===== src/rtl/qe_sampler_pkg.sv =====
// qe_sampler_pkg
//   Shared definitions for the quadrature-encoder sampler:
//   CPU register map (region codes and word offsets), CTRL/STATUS
//   bit positions and the sweep FSM state encoding.
package qe_sampler_pkg;

  // address[5:4] selects the region, address[3:0] the word within it
  localparam logic [1:0] REGION_CSR   = 2'b00;
  localparam logic [1:0] REGION_SNAP  = 2'b01;
  localparam logic [1:0] REGION_DELTA = 2'b10;

  localparam logic [3:0] WORD_CTRL      = 4'd0;
  localparam logic [3:0] WORD_PERIOD    = 4'd1;
  localparam logic [3:0] WORD_STATUS    = 4'd2;
  localparam logic [3:0] WORD_SWEEP_CNT = 4'd3;

  localparam int unsigned CTRL_EN_BIT   = 0;
  localparam int unsigned CTRL_IE_BIT   = 1;
  localparam int unsigned CTRL_TRIG_BIT = 2;

  localparam int unsigned STATUS_DONE_BIT    = 0;
  localparam int unsigned STATUS_OVERRUN_BIT = 1;
  localparam int unsigned STATUS_BUSY_BIT    = 2;

  typedef enum logic [2:0] {
    ST_IDLE,
    ST_ISSUE,
    ST_WAIT,
    ST_CAPTURE,
    ST_DONE
  } state_e;

endpackage


===== src/rtl/qe_tick_timer.sv =====
// qe_tick_timer
//   Sample-period down-counter. While disabled it tracks PERIOD; while
//   enabled it counts down and pulses tick for one cycle when it reaches 1,
//   reloading PERIOD at that point. A count of 0 (PERIOD=0) holds forever.
// Ports:
//   clk    - system clock
//   rst_n  - asynchronous reset, active-low
//   en     - CTRL.EN
//   period - PERIOD register
//   tick   - one-cycle sample tick
module qe_tick_timer
  import qe_sampler_pkg::*;
(
  input  logic        clk,
  input  logic        rst_n,
  input  logic        en,
  input  logic [31:0] period,
  output logic        tick
);

  logic [31:0] count_q;
  logic [31:0] count_d;

  always_comb begin
    tick    = 1'b0;
    count_d = count_q;
    if (!en) begin
      count_d = period;
    end else if (count_q == 32'd1) begin
      tick    = 1'b1;
      count_d = period;
    end else if (count_q != '0) begin
      count_d = count_q - 32'd1;
    end
  end

  always_ff @(posedge clk or negedge rst_n) begin
    if (!rst_n) count_q <= '0;
    else        count_q <= count_d;
  end

endmodule


===== src/rtl/qe_sampler.sv =====
// qe_sampler
//   Periodic sweep scheduler and Avalon-MM master for the QUAD_ENCODER
//   count bank. Each sweep reads encoders 0..pENCODERS-1, latches a
//   snapshot per encoder and the signed delta against the previous sweep,
//   and raises DONE (and oIRQ when enabled) at the end.
// Ports:
//   iCLK, iRESET            - clock, asynchronous active-low reset
//   iAVL_*/oAVL_READ_DATA   - CPU slave (registered read data, latency 1)
//   oQE_ADDRESS, oQE_READ   - read request to QUAD_ENCODER
//   iQE_READ_DATA           - encoder count, valid pQE_READ_LATENCY later
//   oIRQ                    - STATUS.DONE & CTRL.IE
module qe_sampler
  import qe_sampler_pkg::*;
#(
  parameter int unsigned pENCODERS        = 5,
  parameter int unsigned pQE_READ_LATENCY = 1,
  parameter int unsigned pDEFAULT_PERIOD  = 50000
) (
  input  logic        iCLK,
  input  logic        iRESET,
  input  logic [5:0]  iAVL_ADDRESS,
  input  logic        iAVL_READ,
  output logic [31:0] oAVL_READ_DATA,
  input  logic        iAVL_WRITE,
  input  logic [31:0] iAVL_WRITE_DATA,
  output logic [3:0]  oQE_ADDRESS,
  output logic        oQE_READ,
  input  logic [31:0] iQE_READ_DATA,
  output logic        oIRQ
);

  localparam logic [3:0] LAST_IDX  = 4'(pENCODERS - 1);
  localparam logic [1:0] WAIT_LAST =
    (pQE_READ_LATENCY > 1) ? 2'(pQE_READ_LATENCY - 2) : 2'd0;

  state_e      state_q, state_d;
  logic [3:0]  idx_q, idx_d;
  logic [1:0]  wcnt_q, wcnt_d;
  logic        en_q, en_d;
  logic        ie_q, ie_d;
  logic [31:0] period_q, period_d;
  logic        done_q, done_d;
  logic        ovr_q, ovr_d;
  logic [31:0] sweep_cnt_q, sweep_cnt_d;
  logic        primed_q, primed_d;
  logic        clr_pend_q, clr_pend_d;
  logic [31:0] rdata_q, rdata_d;
  logic [31:0] snap_q  [pENCODERS];
  logic [31:0] snap_d  [pENCODERS];
  logic [31:0] delta_q [pENCODERS];
  logic [31:0] delta_d [pENCODERS];

  logic        tick;
  logic        wr_csr;
  logic [1:0]  region;
  logic [3:0]  word;
  logic        trig;
  logic        start_req;
  logic        en_fall;
  logic        busy;
  logic [31:0] rd_word;

  qe_tick_timer u_timer (
    .clk    (iCLK),
    .rst_n  (iRESET),
    .en     (en_q),
    .period (period_q),
    .tick   (tick)
  );

  assign region    = iAVL_ADDRESS[5:4];
  assign word      = iAVL_ADDRESS[3:0];
  assign wr_csr    = iAVL_WRITE && (region == REGION_CSR);
  assign trig      = wr_csr && (word == WORD_CTRL) && iAVL_WRITE_DATA[CTRL_TRIG_BIT];
  assign start_req = tick | trig;
  assign busy      = (state_q != ST_IDLE);

  // Control and status registers
  always_comb begin
    en_d     = en_q;
    ie_d     = ie_q;
    period_d = period_q;
    done_d   = done_q;
    ovr_d    = ovr_q;
    if (wr_csr && (word == WORD_CTRL)) begin
      en_d = iAVL_WRITE_DATA[CTRL_EN_BIT];
      ie_d = iAVL_WRITE_DATA[CTRL_IE_BIT];
    end
    if (wr_csr && (word == WORD_PERIOD)) begin
      period_d = iAVL_WRITE_DATA;
    end
    if (wr_csr && (word == WORD_STATUS)) begin
      if (iAVL_WRITE_DATA[STATUS_DONE_BIT])    done_d = 1'b0;
      if (iAVL_WRITE_DATA[STATUS_OVERRUN_BIT]) ovr_d  = 1'b0;
    end
    // hardware set is applied after the W1C so it wins a same-cycle clash
    if (start_req && busy)     ovr_d  = 1'b1;
    if (state_q == ST_DONE)    done_d = 1'b1;
  end

  assign en_fall = en_q & ~en_d;

  // Sweep FSM and snapshot/delta bank
  always_comb begin
    state_d     = state_q;
    idx_d       = idx_q;
    wcnt_d      = wcnt_q;
    snap_d      = snap_q;
    delta_d     = delta_q;
    sweep_cnt_d = sweep_cnt_q;
    primed_d    = primed_q;
    clr_pend_d  = clr_pend_q;

    // Disabling outside a sweep un-primes at once; during a sweep the
    // request is remembered and applied when that sweep finishes.
    if (en_fall) begin
      if (state_q == ST_IDLE) primed_d   = 1'b0;
      else                    clr_pend_d = 1'b1;
    end

    case (state_q)
      ST_IDLE: begin
        if (start_req) begin
          idx_d   = '0;
          state_d = ST_ISSUE;
        end
      end
      ST_ISSUE: begin
        wcnt_d  = '0;
        state_d = (pQE_READ_LATENCY > 1) ? ST_WAIT : ST_CAPTURE;
      end
      ST_WAIT: begin
        if (wcnt_q == WAIT_LAST) state_d = ST_CAPTURE;
        else                     wcnt_d  = wcnt_q + 2'd1;
      end
      ST_CAPTURE: begin
        for (int unsigned i = 0; i < pENCODERS; i++) begin
          if (idx_q == 4'(i)) begin
            delta_d[i] = primed_q ? (iQE_READ_DATA - snap_q[i]) : '0;
            snap_d[i]  = iQE_READ_DATA;
          end
        end
        if (idx_q == LAST_IDX) begin
          state_d = ST_DONE;
        end else begin
          idx_d   = idx_q + 4'd1;
          state_d = ST_ISSUE;
        end
      end
      ST_DONE: begin
        primed_d    = ~(clr_pend_q | en_fall);
        clr_pend_d  = 1'b0;
        sweep_cnt_d = sweep_cnt_q + 32'd1;
        state_d     = ST_IDLE;
      end
      default: state_d = ST_IDLE;
    endcase
  end

  // CPU read mux
  always_comb begin
    rd_word = '0;
    case (region)
      REGION_CSR: begin
        case (word)
          WORD_CTRL: begin
            rd_word[CTRL_EN_BIT] = en_q;
            rd_word[CTRL_IE_BIT] = ie_q;
          end
          WORD_PERIOD: rd_word = period_q;
          WORD_STATUS: begin
            rd_word[STATUS_DONE_BIT]    = done_q;
            rd_word[STATUS_OVERRUN_BIT] = ovr_q;
            rd_word[STATUS_BUSY_BIT]    = busy;
          end
          WORD_SWEEP_CNT: rd_word = sweep_cnt_q;
          default: rd_word = '0;
        endcase
      end
      REGION_SNAP: begin
        for (int unsigned i = 0; i < pENCODERS; i++) begin
          if (word == 4'(i)) rd_word = snap_q[i];
        end
      end
      REGION_DELTA: begin
        for (int unsigned i = 0; i < pENCODERS; i++) begin
          if (word == 4'(i)) rd_word = delta_q[i];
        end
      end
      default: rd_word = '0;
    endcase
  end

  always_comb begin
    rdata_d = rdata_q;
    if (iAVL_READ) rdata_d = rd_word;
  end

  always_ff @(posedge iCLK or negedge iRESET) begin
    if (!iRESET) begin
      state_q     <= ST_IDLE;
      idx_q       <= '0;
      wcnt_q      <= '0;
      en_q        <= 1'b0;
      ie_q        <= 1'b0;
      period_q    <= 32'(pDEFAULT_PERIOD);
      done_q      <= 1'b0;
      ovr_q       <= 1'b0;
      sweep_cnt_q <= '0;
      primed_q    <= 1'b0;
      clr_pend_q  <= 1'b0;
      rdata_q     <= '0;
      for (int unsigned i = 0; i < pENCODERS; i++) begin
        snap_q[i]  <= '0;
        delta_q[i] <= '0;
      end
    end else begin
      state_q     <= state_d;
      idx_q       <= idx_d;
      wcnt_q      <= wcnt_d;
      en_q        <= en_d;
      ie_q        <= ie_d;
      period_q    <= period_d;
      done_q      <= done_d;
      ovr_q       <= ovr_d;
      sweep_cnt_q <= sweep_cnt_d;
      primed_q    <= primed_d;
      clr_pend_q  <= clr_pend_d;
      rdata_q     <= rdata_d;
      for (int unsigned i = 0; i < pENCODERS; i++) begin
        snap_q[i]  <= snap_d[i];
        delta_q[i] <= delta_d[i];
      end
    end
  end

  // Derived straight from the state register so reset drops it immediately
  assign oQE_READ       = (state_q == ST_ISSUE);
  assign oQE_ADDRESS    = idx_q;
  assign oIRQ           = done_q & ie_q;
  assign oAVL_READ_DATA = rdata_q;

endmodule


===== config.mk =====
export PLATFORM = asap7
export DESIGN_NAME = qe_sampler
export DESIGN_NICKNAME = d
export VERILOG_FILES = /design/src/rtl/qe_sampler_pkg.sv /design/src/rtl/qe_tick_timer.sv /design/src/rtl/qe_sampler.sv
export SDC_FILE = /design/constraint.sdc
export NUM_CORES = 1
export LEC_CHECK = 0
export BUFFER_PORTS_ARGS = -buffer_cell BUFx2_ASAP7_75t_R
export CELL_PAD_IN_SITES_DETAIL_PLACEMENT = 0
export CELL_PAD_IN_SITES_GLOBAL_PLACEMENT = 1
export CORE_MARGIN = 1
export CORE_UTILIZATION = 40
export CORNER = BC
export DETAILED_ROUTE_END_ITERATION = 12
export PLACE_DENSITY = 0.74
export REMOVE_ABC_BUFFERS = 1
export SKIP_CTS_REPAIR_TIMING = 1
export SKIP_LAST_GASP = 1
export SLEW_MARGIN = 20
export SYNTH_ARGS = -nofsm -noshare
export SYNTH_HDL_FRONTEND = slang
export SYNTH_SLANG_ARGS = --single-unit

===== constraint.sdc =====
# times in ps, capacitances in fF
create_clock -name iCLK -period 300 [get_ports iCLK]
set_input_delay 0 -clock iCLK [delete_from_list [all_inputs] [get_ports iCLK]]
set_output_delay 0 -clock iCLK [all_outputs]
set_load 0.5 [all_outputs]

# After elaboration in Yosys (flattened, before gate mapping)
# Cells that the tools add are included.
word_totals:
  reg_bits: 463
  inputBits: 74
  word_cells: 138
classes:
  addsub: 9
  bitwise_logic: 6
  muxes: 46
  n_reduce_logical: 33
  eq_ne: 21
op_table:
  columns: ["cell", "count"]
  rows:
  - ["$mux W32", 18]
  - ["$sub A32 B32 Y32", 5]
  - ["$pmux W32 S3", 1]
  - ["$pmux W29 S2", 1]
  - ["$add A32 B1 Y32 const B", 1]
  - ["$eq A32 B1 Y1 const B", 1]
  - ["$reduce_bool A32 Y1", 1]
  - ["$sub A32 B1 Y32 const B", 1]
  - ["$reduce_and A2 Y1", 11]
  - ["$eq A4 B2 Y1 const B", 4]
  - ["$reduce_bool A2 Y1", 8]
  - ["$mux W1", 15]
  - ["$pmux W3 S4", 1]
  - ["$ne A2 B2 Y1 const B", 5]
  - ["$mux W3", 3]
  - ["$eq A4 B1 Y1 const B", 2]
  - ["$eq A4 B3 Y1 const B", 2]
  - ["$logic_not A4 Y1", 2]
  - ["$mux W4", 2]
  - ["$pmux W2 S4", 1]
  - ["$pmux W4 S2", 1]
  - ["$eq A3 B2 Y1 const B", 2]
  - ["$logic_and A1 B1 Y1", 6]
  - ["$add A4 B1 Y4 const B", 1]
  - ["16 further kinds", 20]

# Logic depth before layout (Yosys ltp)
# Gate-level depths: netlist (run 1).
depth:
  ltp_word: 9
  depth_mapped: 12

# Cells and area by module
# Synthesis (run 1) repeated with hierarchy kept, for this count alone.
hier_totals:
  hier_cells: 3400
  area_unflattened_um2: 491.652
by_module_without_submodules:
  columns: ["mod", "seq_area_each_um2", "area_each_um2", "instances", "cells_each"]
  rows:
  - ["qe_sampler", 163.383, 461.617, 1, 3215]
  - ["qe_tick_timer", 12.131, 30.035, 1, 185]

# Worst setup path before layout (run 1)
# OpenSTA, ideal clock, no wires.
synth_timing:
  path_type: "reg2reg"
  start: "reg sweep_cnt_q[0]"
  end: "reg sweep_cnt_q[26]"
  arrival_time_ps: 315.1
  required_time_ps: 285.3
  path_stages_with_launch: 11
  slack_ps: -29.8
  synth_period_minus_slack_ps: 329.8
  n_path_buf: 2
  setup_ps: 14.7
  path_cell_list: "DFFASRHQNx1 OR3x1 OR4x1 BUFx3 OR5x1 OR3x1 BUFx3 OR4x1 OR2x2 OR4x1 XOR2x2"
synth_via:
  elab_chain_cells: 1
synth_rtl:
  columns: ["item", "line_no", "text"]
  rows:
  - ["from (decl)", "qe_sampler.sv:44", "logic [31:0] sweep_cnt_q, sweep_cnt_d;"]
  - ["from (signal assigned)", "qe_sampler.sv:226", "sweep_cnt_q <= sweep_cnt_d;"]
  - ["$add A32 B1 Y32", "qe_sampler.sv:153", "sweep_cnt_d = sweep_cnt_q + 32'd1;"]
# Every way passes these cells.
# A chain may end at the register's enable or synchronous reset.

# Worst setup path in the final report (run 1)
layout_timing:
  start: "reg state_q[0]"
  end: "reg delta_q[154] (netlist bit)"
layout_via:
  elab_chain_cells: 2
layout_rtl:
  columns: ["item", "line_no", "text"]
  rows:
  - ["from (decl)", "qe_sampler.sv:36", "state_e state_q, state_d;"]
  - ["from (signal assigned)", "qe_sampler.sv:218", "state_q <= state_d;"]
  - ["$eq A3 B2 Y1", "qe_sampler.sv:121", "case (state_q)"]
  - ["$reduce_and A2 Y1 (no source line)", null, null]
  - ["to (signal, indexed assignment)", "qe_sampler.sv:232", "delta_q[i] <= delta_d[i];"]
  - ["to (decl)", "qe_sampler.sv:50", "logic [31:0] delta_q [pENCODERS];"]
# Every way passes these cells.

==> out/metrics.yaml, run 1 <==
final_hold_viol_count: 0
critPathMaxFanout: 48
initial_utilization_pct: 40.4
leakagePower_nw: 323
die_w_um: 37.3
num_rows: 130
core-area_sq_um: 1240
violations: "negative setup slack"
worstSkewPairLatency_ps: 83
use_m3_pct: 22.6
grt_pass1_vias: 31600
routed_via_density: 8.27
area_growth_pct: 16.1
synth-seq-cells: 463
clockBufferDepth: 3
tightestPinTransition_ps: 260
r2r_start: "state_q[0]"
drive_gt1_share_pct: 41.1
grt_use_total_pct: 11.1
cp-start-kind: "flip-flop"
gp_congestion: 0.611
final-seq-area_sq_um: 176
setup_slack_ps: -1.86
yosys_warnings: 1
grt_pass1_wl_um: 19300
htree_levels: 1
hold_depth: 6
fillers: 6384
maxSlewHeadroom_pct: 18.7
critPathArrivalTime_ps: 374
fin_crit_ps: 302
multiInputGateArea_sq_um: 299
port_buffers: 111
status: "complete, but fails checks"
worstSetupPathType: "flip-flop to flip-flop"
grt_overflow: 0
dp_worst_setup_slack_ps: 9.11
nNetsFinal: 4512
use_m4_pct: 1.92
seq_area_frac_synth_pct: 35.1
path_cells: "BUFx6f -> NOR2x1 -> AND3x4 -> AND2x4 -> BUFx10 -> NAND3x2 -> NAND2x1 -> OR4x1"
cts_tree: "done"
critPathCapture: "delta_q[154]"
placed_cells: 4309
crit_path_start: "state_q[0]"
post-dp-hpwl_um: 10400
crit_path_end_kind: "flip-flop"
required_ps: 373
r2r_slack_ps: -2
clkSinkCount: 463
yosysTopAreaCell: "DFFASRHQNx1"
syn_inst: 3500
clock_skew_ps: 9.91
final_cells: 4782
cp_slowest_cell: "DFFASRHQNx1"
die_area_sq_um: 1390
cts_made_buffers: 29
reg2reg_to: "delta_q[154]"
yosysTopAreaCellShare_pct: 35.1
worstHoldPathType: "input port to flip-flop"
drt-total-wl_um: 14000
cpPeakStageDelay_ps: 51
netlist_top_cells_area: "DFFASRHQNx1, AO21x1, XOR2x2"
root_buffer: "BUFx8"
busiest_layer: "M2"
rsz0062_at_grt: "yes"
grt_max_degree: 80
drtIter0Drc: 922
setup_viol: 2
finalPower_mw: 13.8
ios: 112
cap_violations: 0
diodes: 0
mostFrequentLayoutCells: "BUFx2, AO21x1, DFFASRHQNx1, TIEHIx1, NOR2x1"
synth_area_per_cell_sq_um: 0.143
dr.pass1.iters: 4
ant_nets: 0
vdd_drop_max_uv: 9330
dr_total_vias: 39500
layout_commonest_cell: "BUFx2"
fp.dieH_um: 37.3
synthesis.area_sq_um: 499
m2_usage_pct: 28.0
fmax_mhz: 3310
reg2reg_depth: 8
finalMaxSlewViolations: 0
drc: 0
clk_pin_slew_ps: 14
power_per_cell_area_nw_per_um2: 23900
wire_per_inst_um: 2.94
synth_cell_types: 41
period_share_pct: 101
-- how the worst min path moves through the flow --
| stage | from | to | slack (ps) |
|---|---|---|---|
| 2_1_floorplan | iRESET | period_q[14] | -26 |
| 3_3_place_gp | iRESET | snap_q[100] | 7 |
| 3_5_place_dp | iRESET | snap_q[100] | 6 |
| 4_1_cts | iRESET | snap_q[100] | -85 |
| 5_1_grt | iAVL_WRITE_DATA[1] | period_q[1] | -0.6 |
| 6_report | iAVL_READ | oAVL_READ_DATA[16] | 1 |
-- where the power goes --
group / internal (mW) / total [mW] / leakage [nW] / switching (mW)
Clock: 1.05 / 1.97 / 11.6 / 0.918
Sequential: 3.21 / 4.31 / 51.9 / 1.10
Combinational: 4.10 / 7.55 / 260 / 3.46
Total: 8.37 / 13.8 / 323 / 5.47
-- metrics by stage --
step	utilization [%]	area, sq um	hold WS [ps]	TNS, ps
5_1_grt	46.9	580	-0.604	-34.1
3_5_place_dp	43.3	536	6.39	0
3_3_place_gp	43.3	536	6.59	0
6_report	46.9	580	0.982	-2.33
2_1_floorplan	-	500	-25.8	-55425
4_1_cts	44.3	548	-85.0	0
-- logic make-up after synthesis --
| logic type | share of synthesized area (%) |
|---|---|
| DFF | 35.1 |
| and+or+nand+nor | 18.2 |
| adders and majority gates | 2.75 |
| xor gates and xnor gates | 10.0 |
| AOI/OAI and AO/OA | 28.7 |
| buffers and inverters | 5.19 |
| other | 0.00876 |
-- synth_stat cells, drive strengths merged --
master       n
AO21       476
DFFASRHQN  463
BUF        266
NOR2       265
AND2       228
XOR2       201
INV        148
OAI22      146
OA211      114
XNOR2      111
AND3       105
MAJ         97
NAND2       97
OR3         82
AOI21       79
AND4        77
OA22        72
OR2         72
OA222       71
OA21        70
AO221       41
OAI21       41
OR4         27
AO32        22
AOI211      20
AO22        19
AND5        13
NAND3       13
AO31        11
OR5         10
AO211        9
AOI221       9
AOI22        9
NOR3         6
FA           5
OA31         4
TIEHI        1
-- sequential cells by signal, summed over array words and instances (netlist names) --
signal and cells:
state_q 3, u_timer.count_q 32, done_q 1, ovr_q 1
en_q 1, period_q 32, wcnt_q 2, delta_q 160
oQE_ADDRESS 4, oAVL_READ_DATA 32, sweep_cnt_q 32, snap_q 160
clr_pend_q 1, ie_q 1, primed_q 1
-- per-layer routing --
layer | up-vias | part of all wire [%] | wire length [um]
M1 | 14100 | - | -
M2 | 22900 | 39 | 5470
M3 | 2442 | 48 | 6800
M4 | 142 | 11 | 1550
M5 | 0 | 1.5 | 213
M6 | 0 | 0 | 0
M7 | - | 0 | 0
-- area by class of cell --
class / count / share of cell area (%)
flip-flops and latches: 463 / 30.3
multi-input cells: 2622 / 51.5
tie cells: 463 / 3.49
well taps: 326 / 1.64
inverters: 148 / 1.12
repair buffers: 706 / 9.83
clock inverters: 11 / 0.256
clock buffers: 43 / 1.89
-- critical path: cells and delay by family (launching register included) --
family	cells	cell delay (ps)
AND/OR/NAND/NOR	6	137
flip-flops	1	51
buffers and inverters	2	37
Note: power is estimated with default switching activity, not from simulation.
==> inputs of run 2 (changes only) <==
RECOVER_POWER = 50   (was unset)
==> run 2 against run 1 <==
Worst setup slack improved by 0.49 ps; critical endpoint is now snap_q[3]; critical path depth fell by 1; first-iteration DRC count shrank 1.3%; clock skew decreased by 0.12 ps; die area unchanged; the run still ends with negative setup slack unresolved; non-clock buffer count is the same; largest power group unchanged.
==> out/metrics.yaml, run 2 (same netlist as run 1, synthesis figures left out) <==
status: "complete, but fails checks"  # unchanged
violations: "negative setup slack"  # unchanged
leakagePower_nw: 323  # about the same
tightestPinTransition_ps: 316  # was 260 ps
routed_via_density: 8.28  # was 8.27
worstHoldPathType: "input port to flip-flop"  # unchanged
grt_use_total_pct: 11.1  # unchanged
place_area_sq_um: 536  # unchanged
fmax_mhz: 3320  # was 3310 MHz
area_growth_pct: 16.0  # was 16.1%
die_w_um: 37.3  # unchanged
cts_tree: "done"  # unchanged
final_cells: 4782  # unchanged
critPathMaxFanout: 61  # was 48
fp.dieH_um: 37.3  # unchanged
layout_commonest_cell: "BUFx2"  # unchanged
clockBufferDepth: 3  # unchanged
die_area_sq_um: 1390  # unchanged
path_buf_inv: 2  # unchanged
cp-start-kind: "flip-flop"  # unchanged
drt-total-wl_um: 14000  # about the same
p_int_mw: 8.37  # about the same
cp_slowest_cell: "DFFASRHQNx1"  # unchanged
crit_path_end_kind: "flip-flop"  # unchanged
root_buffer: "BUFx8"  # unchanged
placed_cells: 4309  # unchanged
drc: 0  # unchanged
maxSlewHeadroom_pct: 1.24  # was 18.7%
final_hold_viol_count: 0  # unchanged
ant_nets: 0  # unchanged
fin_util_pct: 46.8  # was 46.9%
initial_utilization_pct: 40.4  # unchanged
power.switching_mw: 5.47  # about the same
clock_skew_ps: 9.79  # was 9.91 ps
setup_tns_ps: -2.22  # was -2.33 ps
cp_top_family: "simple AND/OR/NAND/NOR gates"  # unchanged
cap_violations: 0  # unchanged
dp_worst_setup_slack_ps: 9.11  # unchanged
nNetsFinal: 4512  # unchanged
finalPower_mw: 13.8  # about the same
port_buffers: 111  # unchanged
dr.pass1.iters: 6  # was 4
clk_pin_slew_ps: 17  # was 14 ps
comb_power_share_pct: 54.6  # about the same
dr_total_vias: 39600  # was 39,500
setup_slack_ps: -1.37  # was -1.86 ps
fin_crit_ps: 301  # was 302 ps
power_per_cell_area_nw_per_um2: 23900  # about the same
post-dp-hpwl_um: 10400  # unchanged
gp_congestion: 0.611  # unchanged
worstSetupPathType: "flip-flop to flip-flop"  # unchanged
wire_per_inst_um: 2.94  # about the same
vdd_drop_max_uv: 9320  # was 9330 uV
wl_m3_um: 6810  # was 6800 um
route.m4.wl_um: 1560  # was 1550 um
cpPeakStageDelay_ps: 65  # was 51 ps
grt_max_degree: 80  # unchanged
drtIter0Drc: 910  # was 922
core-area_sq_um: 1240  # unchanged
diodes: 0  # unchanged
grt_pass1_vias: 31600  # unchanged
ios: 112  # unchanged
path_cells: "AND2x2 -> AND4x1 -> NAND2x1 -> INVx3 -> BUFx24 -> NOR2x1 -> AO21x1"  # was BUFx6f -> NOR2x1 -> AND3x4 -> AND2x4 -> BUFx10 -> NAND3x2 -> NAND2x1 -> OR4x1
drive_gt1_share_pct: 41.0  # was 41.1%
critPathArrivalTime_ps: 366  # was 374 ps
swShare_pct: 39.5  # about the same
cts_made_buffers: 29  # unchanged
clkSinkCount: 463  # unchanged
setup_viol: 2  # unchanged
grt_pass1_wl_um: 19300  # unchanged
routedLengthm2_um: 5470  # about the same
grt_overflow: 0  # unchanged
finalMaxSlewViolations: 0  # unchanged
pwr-share-clk_pct: 14.3  # about the same
num_rows: 130  # unchanged
rsz0062_at_grt: "yes"  # unchanged
seqPwrFrac_pct: 31.2  # about the same
final_cell_area_sq_um: 579  # was 580 sq um
mostFrequentLayoutCells: "BUFx2, AO21x1, DFFASRHQNx1, TIEHIx1, NOR2x1"  # unchanged
period_share_pct: 100  # was 101%
worstSkewPairLatency_ps: 83  # about the same
reg_top3: "delta_q (160), snap_q (160)"  # unchanged
required_ps: 364  # was 373 ps
htree_levels: 1  # unchanged
timing.hold.ws_ps: 1.05  # was 0.982 ps
-- run 2: changes by cell type in the layout (fill, tap and decap cells not counted) --
cell / previous run / this run
BUFx3: 151 / 148
AND3x1: 101 / 102
BUFx4: 0 / 1
BUFx8: 10 / 9
BUFx6f: 36 / 30
BUFx2: 520 / 529
AND3x2: 2 / 1
-- run 2: final timing paths --
check,slack [ps],end,cells after the start,startpoint
min in group asynchronous,8,delta_q[128],8,iRESET
min,1,period_q[2],8,iAVL_WRITE_DATA[2]
max in group asynchronous,91,period_q[14],9,iRESET
max,-1,snap_q[3],7,oQE_ADDRESS[0]
min reg2reg,38,delta_q[66],1,delta_q[66]
max reg2reg,-1,snap_q[3],7,oQE_ADDRESS[0]
-- run 2: worst reg2reg max path, stage delays in order, from the launching register on --
cell         delay, ps
DFFASRHQNx1         65
AND2x2              32
AND4x1              22
NAND2x1             32
INVx3               22
BUFx24              25
NOR2x1              70
AO21x1              15
-- run 2: power groups by stage --
stage,clock network [mW],registers (mW),logic [mW]
6_report,1.97,4.32,7.55
5_1_grt,2.06,4.37,7.80
4_1_cts,1.98,4.29,7.23
3_5_place_dp,0,4.34,7.22
3_3_place_gp,0,4.33,7.18
2_1_floorplan,0,4.24,6.13
-- run 2: layout make-up --
class,count,area (sq um)
Fill cell,6392,658
Multi-Input combinational cell,2622,299
Sequential cell,463,176
Timing Repair Buffer,706,56.5
Tie cell,463,20.3
Clock buffer,43,11.0
Tap cell,326,9.51
Inverter,148,6.50
Clock inverter,11,1.49
-- run 2: metal layers --
metal  share of wire [%]  up-vias  global-route usage, %
M7                     0        -                      0
M6                     0        0                      0
M5                   1.5        0                   1.43
M4                    11      148                   1.92
M3                    48     2521                   22.6
M2                    39    22900                   28.0
M1                     -    14100                      -
==> inputs of run 3 (changes only) <==
ABC_AREA = 1   (was unset)
PLACE_DENSITY = 0.75   (was 0.74)
==> run 3 against run 2 <==
The run ends with max-slew violations unresolved; sequential cell count unchanged; wire length increased by 24%; sequential power increased by 4%; worst setup slack improved by 16 ps; final cell count increased by 18%; first-iteration DRC count increased by 8.0%; synthesized area increased by 11%.
==> out/metrics.yaml, run 3 <==
place_area_sq_um: 586  # was 536 sq um
worstSkewPairLatency_ps: 84  # was 83 ps
synth_cell_types: 42  # was 41
synth-seq-cells: 463  # unchanged
netlist_top_cells_area: "DFFASRHQNx1, OAI21x1, NOR2x1"  # was DFFASRHQNx1, AO21x1, XOR2x2
core-area_sq_um: 1380  # was 1240 sq um
dp_worst_setup_slack_ps: 41.8  # was 9.11 ps
clk_pin_slew_ps: 16  # was 17 ps
syn_inst: 4427  # was 3,500
maxSlewHeadroom_pct: -1.93  # was 1.24%
routed_via_density: 7.78  # was 8.28
r2r_start: "state_q[2]"  # was oQE_ADDRESS[0]
crit_path_end_kind: "flip-flop"  # unchanged
initial_utilization_pct: 40.3  # was 40.4%
area_growth_pct: 12.8  # was 16.0%
nNetsFinal: 5356  # was 4,512
setup_viol: 0  # was 2
grt_overflow: 0  # unchanged
cp-start-kind: "flip-flop"  # unchanged
rsz0062_at_grt: "no"  # was yes
synthesis.area_sq_um: 555  # was 499 sq um
violations: "max-slew violations"  # was negative setup slack
worstSetupPathType: "flip-flop to flip-flop"  # unchanged
fmax_mhz: 3510  # was 3320 MHz
period_share_pct: 95.0  # was 100%
final_cell_area_sq_um: 626  # was 579 sq um
leakagePower_nw: 327  # was 323 nW
critPathCapture: "snap_q[101]"  # was snap_q[3]
die_area_sq_um: 1540  # was 1390 sq um
grt_use_total_pct: 12.6  # was 11.1%
drt-total-wl_um: 17400  # was 14,000 um
setup_tns_ps: 0  # was -2.22 ps
ant_nets: 0  # unchanged
path_cells: "AND3x1 -> AND3x2 -> AND3x2 -> BUFx24 -> NOR2x1 -> AO21x1 -> BUFx2"  # was AND2x2 -> AND4x1 -> NAND2x1 -> INVx3 -> BUFx24 -> NOR2x1 -> AO21x1
num_rows: 137  # was 130
required_ps: 374  # was 364 ps
r2r_slack_ps: 15  # was -1 ps
ys_dominant_reg_cell: "DFFASRHQNx1"  # unchanged
power.switching_mw: 7.98  # was 5.47 mW
synth_most_common_cell: "INVx1"  # was AO21x1
reg_top3: "delta_q (160), snap_q (160)"  # unchanged
p_int_mw: 8.70  # was 8.37 mW
status: "complete, but fails checks"  # unchanged
tightestPinTransition_ps: 326  # was 316 ps
clock_skew_ps: 10.5  # was 9.79 ps
mostFrequentLayoutCells: "INVx1, NOR2x1, BUFx2"  # was BUFx2, AO21x1, DFFASRHQNx1, TIEHIx1, NOR2x1
comb_power_share_pct: 61.1  # was 54.6%
crit_path_start: "state_q[2]"  # was oQE_ADDRESS[0]
synth_area_per_cell_sq_um: 0.125  # was 0.143 sq um
dr.pass1.iters: 4  # was 6
vdd_drop_max_uv: 9600  # was 9320 uV
worstHoldPathType: "input port to flip-flop"  # unchanged
finalMaxSlewViolations: 23  # was 0
synthArstFlopShare_pct: 100  # unchanged
swShare_pct: 47.8  # was 39.5%
post-dp-hpwl_um: 13500  # was 10,400 um
critPathMaxFanout: 57  # was 61
pwr-share-clk_pct: 12.0  # was 14.3%
cpPeakStageDelay_ps: 56  # was 65 ps
drc: 0  # unchanged
wire_per_inst_um: 3.08  # was 2.94 um
clkSinkCount: 463  # unchanged
power_per_cell_area_nw_per_um2: 26700  # was 23,900 nW/um^2
fp.dieH_um: 39.2  # was 37.3 um
ios: 112  # unchanged
drive_gt1_share_pct: 24.2  # was 41.0%
setup_slack_ps: 15.1  # was -1.37 ps
critPathArrivalTime_ps: 359  # was 366 ps
synthTopCellsByCount: "INVx1, NOR2x1, DFFASRHQNx1"  # was AO21x1, DFFASRHQNx1, NOR2x1
yosysTopAreaCell: "DFFASRHQNx1"  # unchanged
layout_commonest_cell: "INVx1"  # was BUFx2
cap_violations: 0  # unchanged
final_hold_viol_count: 0  # unchanged
diodes: 0  # unchanged
grt_pass1_wl_um: 23300  # was 19,300 um
drtIter0Drc: 983  # was 910
gp_congestion: 0.620  # was 0.611
dr_total_vias: 43900  # was 39,600
seqPwrFrac_pct: 26.9  # was 31.2%
reg2reg_depth: 7  # unchanged
grt_max_degree: 85  # was 80
htree_levels: 1  # unchanged
yosys_warnings: 1  # unchanged
die_w_um: 39.2  # was 37.3 um
clockBufferDepth: 3  # unchanged
cts_made_buffers: 28  # was 29
root_buffer: "BUFx8"  # unchanged
cp_slowest_cell: "DFFASRHQNx1"  # unchanged
fin_crit_ps: 285  # was 301 ps
cts_tree: "done"  # unchanged
port_buffers: 111  # unchanged
seq_area_frac_synth_pct: 31.6  # was 35.1%
yosysTopAreaCellShare_pct: 31.6  # was 35.1%
reg2reg_to: "snap_q[101]"  # was snap_q[3]
grt_pass1_vias: 35900  # was 31,600
crit_path_frequent_cell: "AND3x2"
-- run 3: cell types whose count changed in the layout (fill, tap and decap cells not counted), sizes merged, moves of 130 or more --
cell | previous run | this run
NOR2 | 265 | 507
AOI21 | 79 | 242
NAND2 | 97 | 447
OAI21 | 41 | 447
INV | 157 | 647
BUF | 749 | 619
-- run 3: metrics by stage --
| stage | power (mW) | util [%] | hold WS (ps) | std cells |
|---|---|---|---|---|
| finish | 16.7 | 45.5 | 0.291 | 5641 |
| global route | 17.1 | 45.5 | -0.269 | 5641 |
| CTS | 16.4 | 43.5 | -84.1 | 5264 |
| detailed placement | 14.4 | 42.6 | 5.72 | 5213 |
| global placement | 14.3 | 42.6 | 6.01 | 5213 |
| floorplan | 12.8 | - | -25.8 | 4669 |
-- run 3: area by class of cell --
cell class	instances	area [sq um]
clock buffers	41	11.2
clock inverters	10	1.36
fillers	7286	751
inverters	639	28.2
multi-input cells	3104	334
flip-flops and latches	463	176
well taps	343	10.0
tie cells	463	20.3
repair buffers	578	45.1
-- run 3: how the worst min path moves through the flow --
stage | slack (ps) | endpoint | cells after the start | start
after floorplan | -26 | period_q[14] | 0 | iRESET
after global placement | 6 | period_q[30] | 1 | iRESET
after detailed placement | 6 | period_q[30] | 1 | iRESET
after CTS | -84 | period_q[30] | 1 | iRESET
after global routing | -0.3 | period_q[5] | 8 | iAVL_WRITE_DATA[5]
final | 0.3 | oAVL_READ_DATA[21] | 7 | iAVL_READ
-- run 3: layer usage --
layer / up-vias / track usage (%) / share of wire (%) / wire length, um
M1: 15700 / - / - / -
M2: 25000 / 30.0 / 36 / 6240
M3: 2937 / 26.2 / 48 / 8400
M4: 220 / 3.55 / 14 / 2380
M5: 4 / 1.85 / 2.1 / 369
M6: 0 / 0 / 0.023 / 4
M7: - / 0 / 0 / 0
-- run 3: critical path, delay by kind of cell (launching register included) --
kind	cells	cell delay (ps)
buffers and inverters	2	40
flip-flops	1	56
AO/OA/AOI/OAI	1	19
AND/OR/NAND/NOR	4	115
-- run 3: power groups by stage --
stage / clock [mW] / sequential [mW] / combinational (mW)
finish: 2.01 / 4.48 / 10.2
global route: 2.08 / 4.53 / 10.5
CTS: 2.01 / 4.46 / 9.90
detailed placement: 0 / 4.50 / 9.88
global placement: 0 / 4.50 / 9.82
floorplan: 0 / 4.33 / 8.52
-- run 3: cells by family after synthesis --
logic type	synth area share (%)
DFF	31.6
and+or+nand+nor	22.9
buffers and inverters	8.18
AOI/OAI and AO/OA	27.6
xor gates and xnor gates	8.18
adders and majority gates	1.44
other	0.00789
